--- src/rtl/traffic_pkg.sv ---
// Shared definitions for the intersection controller and its safety monitor.
package traffic_pkg;

  localparam logic [1:0] RED   = 2'b00;
  localparam logic [1:0] GREEN = 2'b01;
  localparam logic [1:0] RIGHT = 2'b10;
  localparam logic [1:0] LEFT  = 2'b11;

  localparam int unsigned CYC_MAX = 68;

  localparam logic [2:0] FC_NONE = 3'd0;
  localparam logic [2:0] FC_AXIS = 3'd1;
  localparam logic [2:0] FC_PED  = 3'd2;
  localparam logic [2:0] FC_PAIR = 3'd3;
  localparam logic [2:0] FC_SEQ  = 3'd4;

  // Lamp vector order: n_car, n_ped, s_car, s_ped, e_car, e_ped, w_car, w_ped (MSB first)
  localparam logic [15:0] FLASH_LAMPS = {RIGHT, RED, RIGHT, RED, RIGHT, RED, RIGHT, RED};

  typedef enum logic [1:0] {
    StIdle    = 2'd0,
    StRun     = 2'd1,
    StSuspect = 2'd2,
    StFault   = 2'd3
  } state_e;

endpackage

--- src/rtl/traffic_conflict_chk.sv ---
// Combinational conflict rules with lowest-code-wins priority.
module traffic_conflict_chk #(
  parameter int unsigned CYC_MAX = traffic_pkg::CYC_MAX
) (
  input  logic [1:0] n_car,
  input  logic [1:0] n_ped,
  input  logic [1:0] s_car,
  input  logic [1:0] s_ped,
  input  logic [1:0] e_car,
  input  logic [1:0] e_ped,
  input  logic [1:0] w_car,
  input  logic [1:0] w_ped,
  input  logic       start,
  input  logic [6:0] cycle,
  input  logic [6:0] prev_cycle,
  input  logic       prev_valid,
  output logic       conflict,
  output logic [2:0] code
);
  import traffic_pkg::*;

  localparam logic [6:0] CYC_MAX_C = 7'(CYC_MAX);

  logic ns_car, ew_car, ns_ped, ew_ped;
  logic axis_bad, ped_bad, pair_bad, seq_bad;
  logic [6:0] next_cycle;

  assign ns_car = (|n_car) || (|s_car);
  assign ew_car = (|e_car) || (|w_car);
  assign ns_ped = (|n_ped) || (|s_ped);
  assign ew_ped = (|e_ped) || (|w_ped);

  assign axis_bad = ns_car && ew_car;
  assign ped_bad  = (ns_car && ns_ped) || (ew_car && ew_ped);
  assign pair_bad = (n_car != s_car) || (n_ped != s_ped) || (e_car != w_car) || (e_ped != w_ped);

  assign next_cycle = (prev_cycle == CYC_MAX_C) ? 7'd1 : prev_cycle + 7'd1;
  assign seq_bad = prev_valid &&
                   ((cycle == 7'd0) || (cycle > CYC_MAX_C) ||
                    (start ? (cycle != next_cycle) : (cycle != prev_cycle)));

  always_comb begin
    conflict = 1'b1;
    code     = FC_NONE;
    if (axis_bad) begin
      code = FC_AXIS;
    end else if (ped_bad) begin
      code = FC_PED;
    end else if (pair_bad) begin
      code = FC_PAIR;
    end else if (seq_bad) begin
      code = FC_SEQ;
    end else begin
      conflict = 1'b0;
    end
  end

endmodule

--- src/rtl/traffic_safety_mon.sv ---
// Conflict monitor: re-registers lamp codes, forces all-red on suspicion, latches flashing fault.
module traffic_safety_mon #(
  parameter int unsigned CONFIRM    = 2,
  parameter int unsigned FLASH_HALF = 4,
  parameter int unsigned MIN_FAULT  = 16,
  parameter int unsigned CYC_MAX    = traffic_pkg::CYC_MAX
) (
  input  logic       clk,
  input  logic       rst,
  input  logic       i_start,
  input  logic       i_clear,
  input  logic [6:0] i_cycle,
  input  logic [1:0] i_n_car,
  input  logic [1:0] i_n_ped,
  input  logic [1:0] i_s_car,
  input  logic [1:0] i_s_ped,
  input  logic [1:0] i_e_car,
  input  logic [1:0] i_e_ped,
  input  logic [1:0] i_w_car,
  input  logic [1:0] i_w_ped,
  output logic [1:0] o_n_car,
  output logic [1:0] o_n_ped,
  output logic [1:0] o_s_car,
  output logic [1:0] o_s_ped,
  output logic [1:0] o_e_car,
  output logic [1:0] o_e_ped,
  output logic [1:0] o_w_car,
  output logic [1:0] o_w_ped,
  output logic       o_fault,
  output logic [2:0] o_fault_code,
  output logic [1:0] o_state
);
  import traffic_pkg::*;

  localparam int unsigned CW = $clog2(CONFIRM + 1);
  localparam int unsigned FW = $clog2(FLASH_HALF + 1);
  localparam int unsigned TW = $clog2(MIN_FAULT + 1);
  localparam logic [CW-1:0] CONFIRM_C  = CW'(CONFIRM);
  localparam logic [FW-1:0] FLASH_LAST = FW'(FLASH_HALF - 1);
  localparam logic [TW-1:0] MIN_FAULT_C = TW'(MIN_FAULT);

  state_e        state_q;
  logic [15:0]   lamp_q;
  logic [2:0]    fault_code_q;
  logic [CW-1:0] cnt_q;
  logic [FW-1:0] flash_q;
  logic [TW-1:0] timer_q;
  logic          phase_q;
  logic [6:0]    prev_q;
  logic          prev_valid_q;

  logic [15:0] lamp_in;
  logic        conflict;
  logic [2:0]  code;

  assign lamp_in = {i_n_car, i_n_ped, i_s_car, i_s_ped, i_e_car, i_e_ped, i_w_car, i_w_ped};

  traffic_conflict_chk #(
    .CYC_MAX(CYC_MAX)
  ) u_chk (
    .n_car     (i_n_car),
    .n_ped     (i_n_ped),
    .s_car     (i_s_car),
    .s_ped     (i_s_ped),
    .e_car     (i_e_car),
    .e_ped     (i_e_ped),
    .w_car     (i_w_car),
    .w_ped     (i_w_ped),
    .start     (i_start),
    .cycle     (i_cycle),
    .prev_cycle(prev_q),
    .prev_valid(prev_valid_q),
    .conflict  (conflict),
    .code      (code)
  );

  always_ff @(posedge clk or posedge rst) begin
    if (rst) begin
      state_q      <= StIdle;
      lamp_q       <= '0;
      fault_code_q <= FC_NONE;
      cnt_q        <= '0;
      flash_q      <= '0;
      timer_q      <= '0;
      phase_q      <= 1'b0;
      prev_q       <= '0;
      prev_valid_q <= 1'b0;
    end else begin
      unique case (state_q)
        StIdle: begin
          lamp_q       <= '0;
          prev_valid_q <= 1'b0;
          cnt_q        <= '0;
          if (i_start) state_q <= StRun;
        end
        StRun, StSuspect: begin
          prev_q       <= i_cycle;
          prev_valid_q <= 1'b1;
          if (!conflict) begin
            state_q <= StRun;
            cnt_q   <= '0;
            lamp_q  <= lamp_in;
          end else if (cnt_q + 1'b1 == CONFIRM_C) begin
            state_q      <= StFault;
            fault_code_q <= code;
            cnt_q        <= '0;
            flash_q      <= '0;
            timer_q      <= '0;
            phase_q      <= 1'b1;
            lamp_q       <= FLASH_LAMPS;
          end else begin
            // The suspected code is never passed through.
            state_q <= StSuspect;
            cnt_q   <= cnt_q + 1'b1;
            lamp_q  <= '0;
          end
        end
        StFault: begin
          prev_valid_q <= 1'b0;
          if (timer_q != MIN_FAULT_C) timer_q <= timer_q + 1'b1;
          if (i_clear && (timer_q == MIN_FAULT_C)) begin
            state_q      <= StIdle;
            fault_code_q <= FC_NONE;
            lamp_q       <= '0;
            timer_q      <= '0;
            flash_q      <= '0;
            phase_q      <= 1'b0;
          end else if (flash_q == FLASH_LAST) begin
            flash_q <= '0;
            phase_q <= ~phase_q;
            lamp_q  <= phase_q ? '0 : FLASH_LAMPS;
          end else begin
            flash_q <= flash_q + 1'b1;
            lamp_q  <= phase_q ? FLASH_LAMPS : '0;
          end
        end
      endcase
    end
  end

  assign {o_n_car, o_n_ped, o_s_car, o_s_ped, o_e_car, o_e_ped, o_w_car, o_w_ped} = lamp_q;
  assign o_fault      = (state_q == StFault);
  assign o_fault_code = fault_code_q;
  assign o_state      = state_q;

endmodule
--- config.mk ---
export PLATFORM = ihp-sg13g2
export DESIGN_NAME = traffic_safety_mon
export DESIGN_NICKNAME = d
export VERILOG_FILES = /design/src/rtl/traffic_pkg.sv /design/src/rtl/traffic_conflict_chk.sv /design/src/rtl/traffic_safety_mon.sv
export SDC_FILE = /design/constraint.sdc
export NUM_CORES = 1
export LEC_CHECK = 0
export ABC_AREA = 1
export BUFFER_PORTS_ARGS = -buffer_cell sg13g2_buf_4
export CAP_MARGIN = 20
export CORE_UTILIZATION = 35
export CTS_CLUSTER_DIAMETER = 150
export CTS_CLUSTER_SIZE = 8
export DETAILED_ROUTE_END_ITERATION = 12
export GPL_TIMING_DRIVEN = 0
export PLACE_DENSITY = 0.67
export SYNTH_ARGS = -nofsm -noshare
export SYNTH_HDL_FRONTEND = slang
export SYNTH_SLANG_ARGS = --single-unit
--- constraint.sdc ---
create_clock -name clk -period 1.3 [get_ports clk]
set_input_delay 0.065 -clock clk [delete_from_list [all_inputs] [get_ports clk]]
set_output_delay 0.065 -clock clk [all_outputs]
set_load 0.01 [all_outputs]
[After elaboration in Yosys (flattened, before gate mapping)]
Index checks and enable logic that the tools add are counted.
Cells by class
  multiply operators: 0
  order comparisons: 1
  divide/modulo/power cells: 0
  equality and inequality tests: 20
  mux-type cells: 45
  shifts and indexed selects: 0
  reduce and logical (&&, ||, !) cells: 34
  add/subtract/negate cells: 4
  bitwise logic cells: 1
Operators by type and width (number)
  $mux 16: 6
  $pmux 16 s3: 1
  $mux 3: 11
  $mux 5: 4
  $reduce_or 2->1: 10
  $ne 7x7->1: 2
  $pmux 3 s2: 2
  $reduce_and 4->1: 3
  $logic_or 1x1->1: 10
  $mux 1: 10
  $mux 2: 5
  $pmux 5 s2: 1
  $ne 2x2->1: 4
  $add 7x1->7 const B: 1
  $eq 7x7->1 const B: 1
  $gt 7x7->1 const B: 1
  $logic_not 7->1: 1
  $mux 7: 1
  $eq 2x2->1 const B: 3
  $ne 2x2->1 const B: 3
  $ne 3x1->1 const B: 2
  $pmux 2 s3: 1
  $add 5x1->5 const B: 1
  $eq 5x5->1 const B: 1
  14 further kinds: 20
Storage, ports and cells
  input bits: 27
  memories kept: 0
  ROM bits: 0
  register bits: 40
  latch bits: 0
  bits in writable memories: 0

[Logic depth before layout (Yosys ltp)]
Gate-level depths: netlist of the first run.
  depth in word-level cells: 13
  mapped depth: 18
  mapped depth without buffers: 18

[By module]
A second synthesis of the first run with hierarchy kept.
Second synthesis, totals
  cell total of the unflattened synthesis: 262
  area, all modules: 3973.5 sq um
By module, submodules not included
  traffic_safety_mon: times used 1, cells each 150, area an instance 2973.8 sq um, sequential area each 1959.6 sq um
  traffic_conflict_chk: times used 1, cells each 112, area an instance 999.7 sq um, sequential area each 0.0 sq um

[Least setup slack after synthesis of the first run]
OpenSTA, ideal clock, no wires.
  path type: flip-flop to flip-flop
  start: register prev_q[0]
  end: register timer_q[1]
  period minus slack after synthesis: 1.378 ns
  library setup time: 0.118 ns
  required time: 1.182 ns
  stages on the path, launching flop included: 16
  arrival: 1.260 ns
  path buffers: 0
  slack: -0.078 ns
  path through: dfrbpq_1 nand3_1 nor3_2 nand3_1 nand2_1 nor2b_2 nor2b_1 nor2_1 nand2_1 nand2_2 nand2_2 nand2_2 nand2_2 nand2_2 nand2_1 nand2_1
On the way
  cells in the longest elaborated chain, start to end: 12
RTL lines
  start, declared: RTL line traffic_safety_mon.sv:49  | logic [6:0] prev_q;
  start signal, assigned: RTL line traffic_safety_mon.sv:97  | prev_q <= i_cycle;
  $add 7x1->7 or $eq 7x7->1 (tied branches): RTL line traffic_conflict_chk.sv:37  | assign next_cycle = (prev_cycle == CYC_MAX_C) ? 7'd1 : prev_cycle + 7'd1;
  $mux 7: RTL line traffic_conflict_chk.sv:37
  $ne 7x7->1: RTL line traffic_conflict_chk.sv:40  | (start ? (cycle != next_cycle) : (cycle != prev_cycle)));
  $mux 1 *: RTL line traffic_conflict_chk.sv:40
  $logic_or 1x1->1 *: RTL line traffic_conflict_chk.sv:39  | ((cycle == 7'd0) || (cycle > CYC_MAX_C) ||
  $logic_and 1x1->1 *: RTL line traffic_conflict_chk.sv:38  | assign seq_bad = prev_valid &&
  $mux 1 *: RTL line traffic_conflict_chk.sv:51  | end else if (seq_bad) begin
  $mux 1 *: RTL line traffic_conflict_chk.sv:49  | end else if (pair_bad) begin
  $mux 1 *: RTL line traffic_conflict_chk.sv:47  | end else if (ped_bad) begin
  $mux 1 *: RTL line traffic_conflict_chk.sv:45  | if (axis_bad) begin
  $ne 2x2->1 (no line) *
  $reduce_and 4->1 (no line) *
  end signal, assigned: RTL line traffic_safety_mon.sv:120  | if (timer_q != MIN_FAULT_C) timer_q <= timer_q + 1'b1;
  end, declared: RTL line traffic_safety_mon.sv:47  | logic [TW-1:0] timer_q;
Every way passes the cells marked *; elsewhere a longest branch is shown, timed or not.
A chain may end at the register's enable or synchronous reset.

[Worst setup path after layout of the first run]
  start: register prev_q[1]
  end: register timer_q[0]
Same word-level chain as after synthesis.

==> implementation parameters, run 1 <==
Parameter                              Value

CTS
  Number of clock sinks seen by CTS    32
  TritonCTS Buffers    9
  Longest Clk Path Bufs    2
  Root buf cell    sg13g2_buf_4
  Clk Latency, worst-skew pair    220 ps
  Total number of H-tree levels    3
  Clock slew at the register clock pins of the worst setup and hold paths    40 ps
  Clock tree from TritonCTS    done

Timing
  Number of pins with negative max-slew slack in the final report    0
  Setup repair after global routing missed its margin    yes
  Minimum clock period    1580 ps
  Maximum frequency from static timing analysis    0.634 GHz
  Portion of the clock cycle consumed by the worst path in the final layout    121%
  Final number of hold-violating endpoints    0
  Maximum clock skew at final layout    4.76 ps
  Final setup violation count    24
  Max-fanout violation count    0
  Relative max-transition margin    91.1%
  Worst Tran Pin Value    223 ps
  Setup ws final    -278 ps

Yosys
  FF+latch count, synth    32
  Post-synthesis sequential area ratio    46.5%
  Count of different cell masters after synthesis    20
  Syn Std Cell Area    3370 sq um
  Multiplexer share of the synthesized area    0%
  XOR/XNOR share of the synthesized area    8.19%
  Dominant combinational cell family by area after synthesis    simple AND/OR/NAND/NOR gates
  Ys Warns    1
  Synth Net Count    270
  Simple-gate portion of the synthesized area    32.5%
  Compound-Gate Fraction of Synth Area    6.46%
  Mean post-synth cell area    13.9 sq um
  Synthesized instance count    243

Placement
  Quantity of I/O buffers inserted on ports    48
  RePlAce Congestion    0.475
  HPWL after detailed placement    5140 um
  Inst Count DP    298

Final layout
  Nets@finish    360
  Final non-filler cell total    338
  Number of filler cells placed in the layout    549
  Area growth from synthesis to final layout    37.4%
  Most frequent standard cell in the layout excluding fill and tap cells    sg13g2_buf_4
  Antenna diode count    0
  Fraction of layout cells with a size suffix above 1    26.9%
  Commonest cells after routing, fill and taps aside    sg13g2_buf_4, sg13g2_nand2_1, sg13g2_buf_1

Global routing
  Via count of the first global-routing pass    1,766
  Wire length of the first global-routing pass    10,500 um
  Pin count of the biggest net entering global routing    9
  Initial antenna violation count    0
  Sum of overflow across all layers after global routing    0
  GRT Total Usage    5.37%

Floorplan
  Core Box Area    9210 sq um
  Die outline width    133 um
  Die area    17,700 sq um
  Number of cell rows    25
  Effective utilization at floorplan    36.6%
  N_taps    0
  Io pins    49
  Height of the die    133 um

Outcome
  Outcome    finished, violations left
  Failing checks    setup timing

Routing
  Post-Route WL    6590 um
  First-pass DRT Iterations    4
  Vias per inst    5.12
  Number of nets still failing antenna checks after routing    0
  Initial drt markers    82
  Average wire length per cell after detail routing    19.5 um
  DR vias    1,732
  Residual DRC count    0

Critical path
  Startpoint kind of the worst setup timing path    flip-flop
  FF-to-FF Start    prev_q[1]$_DFFE_PP0P_
  Crit path launch    prev_q[1]$_DFFE_PP0P_
  Highest net fanout along the worst path    7
  Data required time at the worst endpoint    1410 ps
  Critical Path Sink Type    flip-flop
  Crit path kind    reg2reg
  Crit path arrival time    1690 ps

Pwr
  Worst ir drop on vdd    8840 uV
  Cell leakage power    315 nW
  Total power consumption of the routed design    3.86 mW
  Cell area power density    834 nW/um^2

Run
  Max_cap viols    0

Min path
  Hold path startpoint    i_cycle[5]
  Hold crit path type    in2reg
[through the flow]
stage	utilization [%]	setup slack [ps]	setup TNS [ps]	hold WS [ps]	instance area, sq um
global route	50.3	-422	-8980	5.34	4630
detailed placement	44.8	-416	-7060	232	4130
floorplan	-	-62.8	-591	155	3380
CTS	48.9	-261	-5120	1.47	4510
global placement	44.3	-280	-5320	230	4080
finish	50.3	-278	-5600	21.0	4630
[Yosys cell counts]
master	n	area, sq um
sg13g2_or4_1	2	29.0
sg13g2_nand2b_1	7	63.5
sg13g2_nor3_1	6	54.4
sg13g2_dfrbpq_1	32	1570
sg13g2_nor4_1	3	32.7
sg13g2_nor3_2	1	16.3
sg13g2_o21ai_1	16	145
sg13g2_nor2b_1	8	72.6
sg13g2_nand3b_1	1	12.7
sg13g2_xor2_1	7	102
sg13g2_nor2_1	22	160
sg13g2_inv_1	27	147
sg13g2_nand2_1	61	443
sg13g2_nand4_1	3	32.7
sg13g2_nand2_2	7	76.2
sg13g2_nor2b_2	1	12.7
sg13g2_buf_1	9	65.3
sg13g2_a21oi_1	8	72.6
sg13g2_nand3_1	10	90.7
sg13g2_xnor2_1	12	174
[critical path: stages (launching register included)]
cell	delay, ps
sg13g2_dfrbpq_2	190
sg13g2_nand3_1	150
sg13g2_nor3_2	140
sg13g2_buf_1	110
sg13g2_xnor2_1	100
sg13g2_xnor2_1	110
sg13g2_nand2_1	70
sg13g2_nor2_2	70
sg13g2_nand2_2	60
sg13g2_nand2_2	40
sg13g2_nand2_2	70
sg13g2_nand2_2	50
sg13g2_nand2_2	60
sg13g2_buf_8	90
sg13g2_buf_1	70
sg13g2_nand3_1	40
sg13g2_nand2_1	50
[where the power goes]
part           internal [mW]  switching (mW)
Sequential              1.78           0.136
Clock                  0.313           0.236
Combinational          0.640           0.760
Total                   2.73            1.13
[timing repair]
action / 4_1_cts / 5_1_grt
endpoints found under the hold margin: 5 / 1
pin swaps: 6 / 8
endpoints found under the setup margin: 26 / 28
gates resized for setup: 12 / 12
setup buffers: 9 / 10
cloned: 0 / 0
hold buffers: 5 / 1
[logic make-up after synthesis]
group                  Yosys count
AO/OA/AOI/OAI                   24
buffers and inverters           36
AND/OR/NAND/NOR                132
XOR/XNOR                        19
flip-flops                      32
[per-layer routing]
metal	track usage (%)	wire, um
Metal2	14.3	3850
Metal5	0	0
Metal4	0	46
Metal3	7.97	2700
[sequential cells by signal, indices dropped and copies added, names as in the netlist]
signal        flops
prev_q            7
o_state           2
lamp_q            8
timer_q           5
phase_q           1
prev_valid_q      1
o_fault_code      3
flash_q           3
cnt_q             2
[cell type report]
type	instances	area [sq um]	area share (%)
multi-input cells	175	1660	35.9
clock buffers	16	181	3.92
plain buffers	9	65.3	1.41
inverters	27	154	3.33
repair buffers	79	996	21.5
flip-flops and latches	32	1570	33.9
[worst paths after layout]
kind	depth (start not counted)	slack, ps	to
worst max register to register	16	-280	timer_q[0]$_DFFE_PP0P_
max in group asynchronous	5	570	timer_q[4]$_DFFE_PP0P_
min in group asynchronous	3	180	phase_q$_DFFE_PP0P_
worst max-delay path	16	-280	timer_q[0]$_DFFE_PP0P_
worst min register to register	2	290	o_fault_code[2]$_DFFE_PP0P_
worst min-delay path	3	20	prev_q[5]$_DFFE_PP0P_
No activity file was read; power rests on OpenSTA's default activity.
==> run 2: changes to the inputs <==
--- a/config.mk
+++ b/config.mk
@@ -8,12 +8,13 @@
 export ABC_AREA = 1
 export BUFFER_PORTS_ARGS = -buffer_cell sg13g2_buf_4
 export CAP_MARGIN = 20
-export CORE_UTILIZATION = 35
+export CORE_MARGIN = 20
+export CORE_UTILIZATION = 40
 export CTS_CLUSTER_DIAMETER = 150
 export CTS_CLUSTER_SIZE = 8
 export DETAILED_ROUTE_END_ITERATION = 12
 export GPL_TIMING_DRIVEN = 0
-export PLACE_DENSITY = 0.67
+export PLACE_DENSITY = 0.74
 export SYNTH_ARGS = -nofsm -noshare
 export SYNTH_HDL_FRONTEND = slang
 export SYNTH_SLANG_ARGS = --single-unit
==> run 2 against run 1 <==
Compared with the run above:
- the run still ends with setup timing unresolved
- register-to-register slack about the same
- first-iteration DRC count down 17%
- setup slack better by 12 ps
- largest power group unchanged
==> implementation parameters, run 2 (synthesis gave the netlist of run 1 again) <==
Parameter                              Value

Critical path
  End point of the critical path    timer_q[1]$_DFFE_PP0P_
  Crit path arrival time    1670 ps
  Setup slack of the worst register-to-register path    -270 ps
  Worst-case reg-to-reg path depth    17
  Cell repeated most along the worst path    sg13g2_nand2_2
  Critical path's top delay family    simple AND/OR/NAND/NOR gates
  Series of cell instances along the critical path    inv_1 > nor3_2 > buf_1 > nand4_1 > nand2_2 > nor2b_2 > nor2b_1 > nor2_2 > nand2_2 > nand2_2 > nand2_2 > nand2_2 > nand2_2 > buf_8 > nand2_2 > nand2_1 > nand2_1
  Startpoint kind of the worst setup timing path    flip-flop
  Stage delay of the slowest cell on the critical path    210 ps
  Highest net fanout along the worst path    8
  FF-to-FF Start    prev_q[2]$_DFFE_PP0P_
  Instance count on the critical path    17
  Crit path launch    prev_q[2]$_DFFE_PP0P_
  Critical-path top delay cell    sg13g2_dfrbpq_1
  Capture point of the worst reg-to-reg path    timer_q[1]$_DFFE_PP0P_
  Critical Path Sink Type    flip-flop
  Sum of buffers and inverters on the critical path    3
  Crit path kind    reg2reg
  Data required time at the worst endpoint    1410 ps

Routing
  Number of nets still failing antenna checks after routing    0
  Vias per inst    5.18
  Average wire length per cell after detail routing    19.7 um
  First-pass DRT Iterations    4
  Initial drt markers    68
  Post-Route WL    6700 um
  Residual DRC count    0
  DR vias    1,761

Timing
  Portion of the clock cycle consumed by the worst path in the final layout    120%
  Setup ws final    -266 ps
  Final number of hold-violating endpoints    0
  Maximum frequency from static timing analysis    0.639 GHz
  Worst Tran Pin Value    246 ps
  Number of pins with negative max-slew slack in the final report    0
  Relative max-transition margin    90.2%
  Final setup violation count    24
  Setup repair after global routing missed its margin    yes
  Maximum clock skew at final layout    6.46 ps
  Minimum clock period    1570 ps
  Max-fanout violation count    0

Min path
  Hold crit path type    in2reg

Final layout
  Area growth from synthesis to final layout    38.8%
  Nets@finish    362
  Reg area    1570 sq um
  Largest registers ranked by flip-flop count    lamp_q (8), prev_q (7), timer_q (5)
  Flip-flop count of the largest register, all copies and words added    8
  Fraction of layout cells with a size suffix above 1    27.6%
  Commonest cells after routing, fill and taps aside    sg13g2_buf_4, sg13g2_nand2_1, sg13g2_buf_1
  Number of filler cells placed in the layout    447
  Final non-filler cell total    340
  Most frequent standard cell in the layout excluding fill and tap cells    sg13g2_buf_4
  Register ranked first by flip-flop count    lamp_q
  Share of the core filled with cells    59.0%
  Combined area of the multi-input logic cells    1680 sq um
  Antenna diode count    0
  Finished layout cell area    4680 sq um

Placement
  Inst Count DP    298
  Quantity of I/O buffers inserted on ports    48
  RePlAce Congestion    0.506
  HPWL after detailed placement    5120 um
  Area of placed instances    4130 sq um
  Post-place setup slack    -398 ps

CTS
  Total number of H-tree levels    3
  Root buf cell    sg13g2_buf_4
  Clock slew at the register clock pins of the worst setup and hold paths    40 ps
  Clock tree from TritonCTS    done
  Clk Latency, worst-skew pair    220 ps
  Longest Clk Path Bufs    2
  Number of clock sinks seen by CTS    32
  TritonCTS Buffers    9

Global routing
  Metal3 GRT Util    7.82%
  Via count of the first global-routing pass    1,737
  Metal4 track utilization from global routing    0%
  Pin count of the biggest net entering global routing    9
  Sum of overflow across all layers after global routing    0
  GRT Total Usage    5.34%
  Initial antenna violation count    0
  Most crowded layer after global routing    Metal2
  GR Util Metal2    14.4%
  Wire length of the first global-routing pass    10,300 um

Floorplan
  Number of cell rows    23
  Die outline width    132 um
  N_taps    0
  Effective utilization at floorplan    42.5%
  Core Box Area    7930 sq um
  Io pins    49
  Height of the die    132 um
  Die area    17,400 sq um

Outcome
  Failing checks    setup timing
  Outcome    finished, violations left

Pwr
  Worst ir drop on vdd    6310 uV
  Cell area power density    837 nW/um^2
  Total power consumption of the routed design    3.91 mW
  Cell leakage power    232 nW

Run
  Max_cap viols    0
==> run 2: stage by stage <==
stage                     hold slack (ps)  TNS, ps
after floorplan                       155     -591
after global placement                229    -5140
after detailed placement              232    -6600
after CTS                            9.69    -4930
after global routing                 5.63    -8020
final                                17.8    -5270
==> run 2: report_power, final <==
part	total (mW)	switching [mW]	internal (mW)
sequential	1.91	0.139	1.78
combinational	1.44	0.781	0.662
clock	0.555	0.242	0.313
==> run 2: how the worst min path moves through the flow <==
| stage | slack [ps] | to | cells past startpoint | from |
|---|---|---|---|---|
| 6_report | 20 | prev_q[3]$_DFFE_PP0P_ | 3 | i_cycle[3] |
| 5_1_grt | 6 | lamp_q[7]$_DFF_PP0_ | 3 | i_e_car[1] |
| 4_1_cts | 10 | prev_q[0]$_DFFE_PP0P_ | 3 | i_cycle[0] |
| 3_5_place_dp | 230 | lamp_q[13]$_DFF_PP0_ | 2 | i_n_ped[1] |
| 3_3_place_gp | 230 | lamp_q[13]$_DFF_PP0_ | 2 | i_n_ped[1] |
| 2_1_floorplan | 160 | lamp_q[12]$_DFF_PP0_ | 1 | i_n_ped[0] |
==> run 2: cell type report <==
type | count | share of cell area [%]
Buffer | 9 | 1.40
Clock buffer | 16 | 3.88
Inverter | 27 | 3.26
Multi-Input combinational cell | 175 | 35.9
Sequential cell | 32 | 33.6
Timing Repair Buffer | 81 | 22.0
==> run 2: tightest hold or removal path, cell delays in order <==
cell	delay, ps
sg13g2_buf_4	60
sg13g2_nand2_1	40
sg13g2_o21ai_1	40
==> run 2: routing by layer <==
| layer | vias up | routed length (um) |
|---|---|---|
| Metal5 | - | 0 |
| Metal4 | 0 | 131 |
| Metal3 | 30 | 2640 |
| Metal2 | 746 | 3930 |
| Metal1 | 985 | - |
==> run 2: what timing repair did <==
action,in CTS,in global routing
resized for setup,13,13
setup buffers,15,5
hold endpoints to repair,6,2
endpoints found under the setup margin,26,30
pin swaps,4,5
hold buffers,6,2
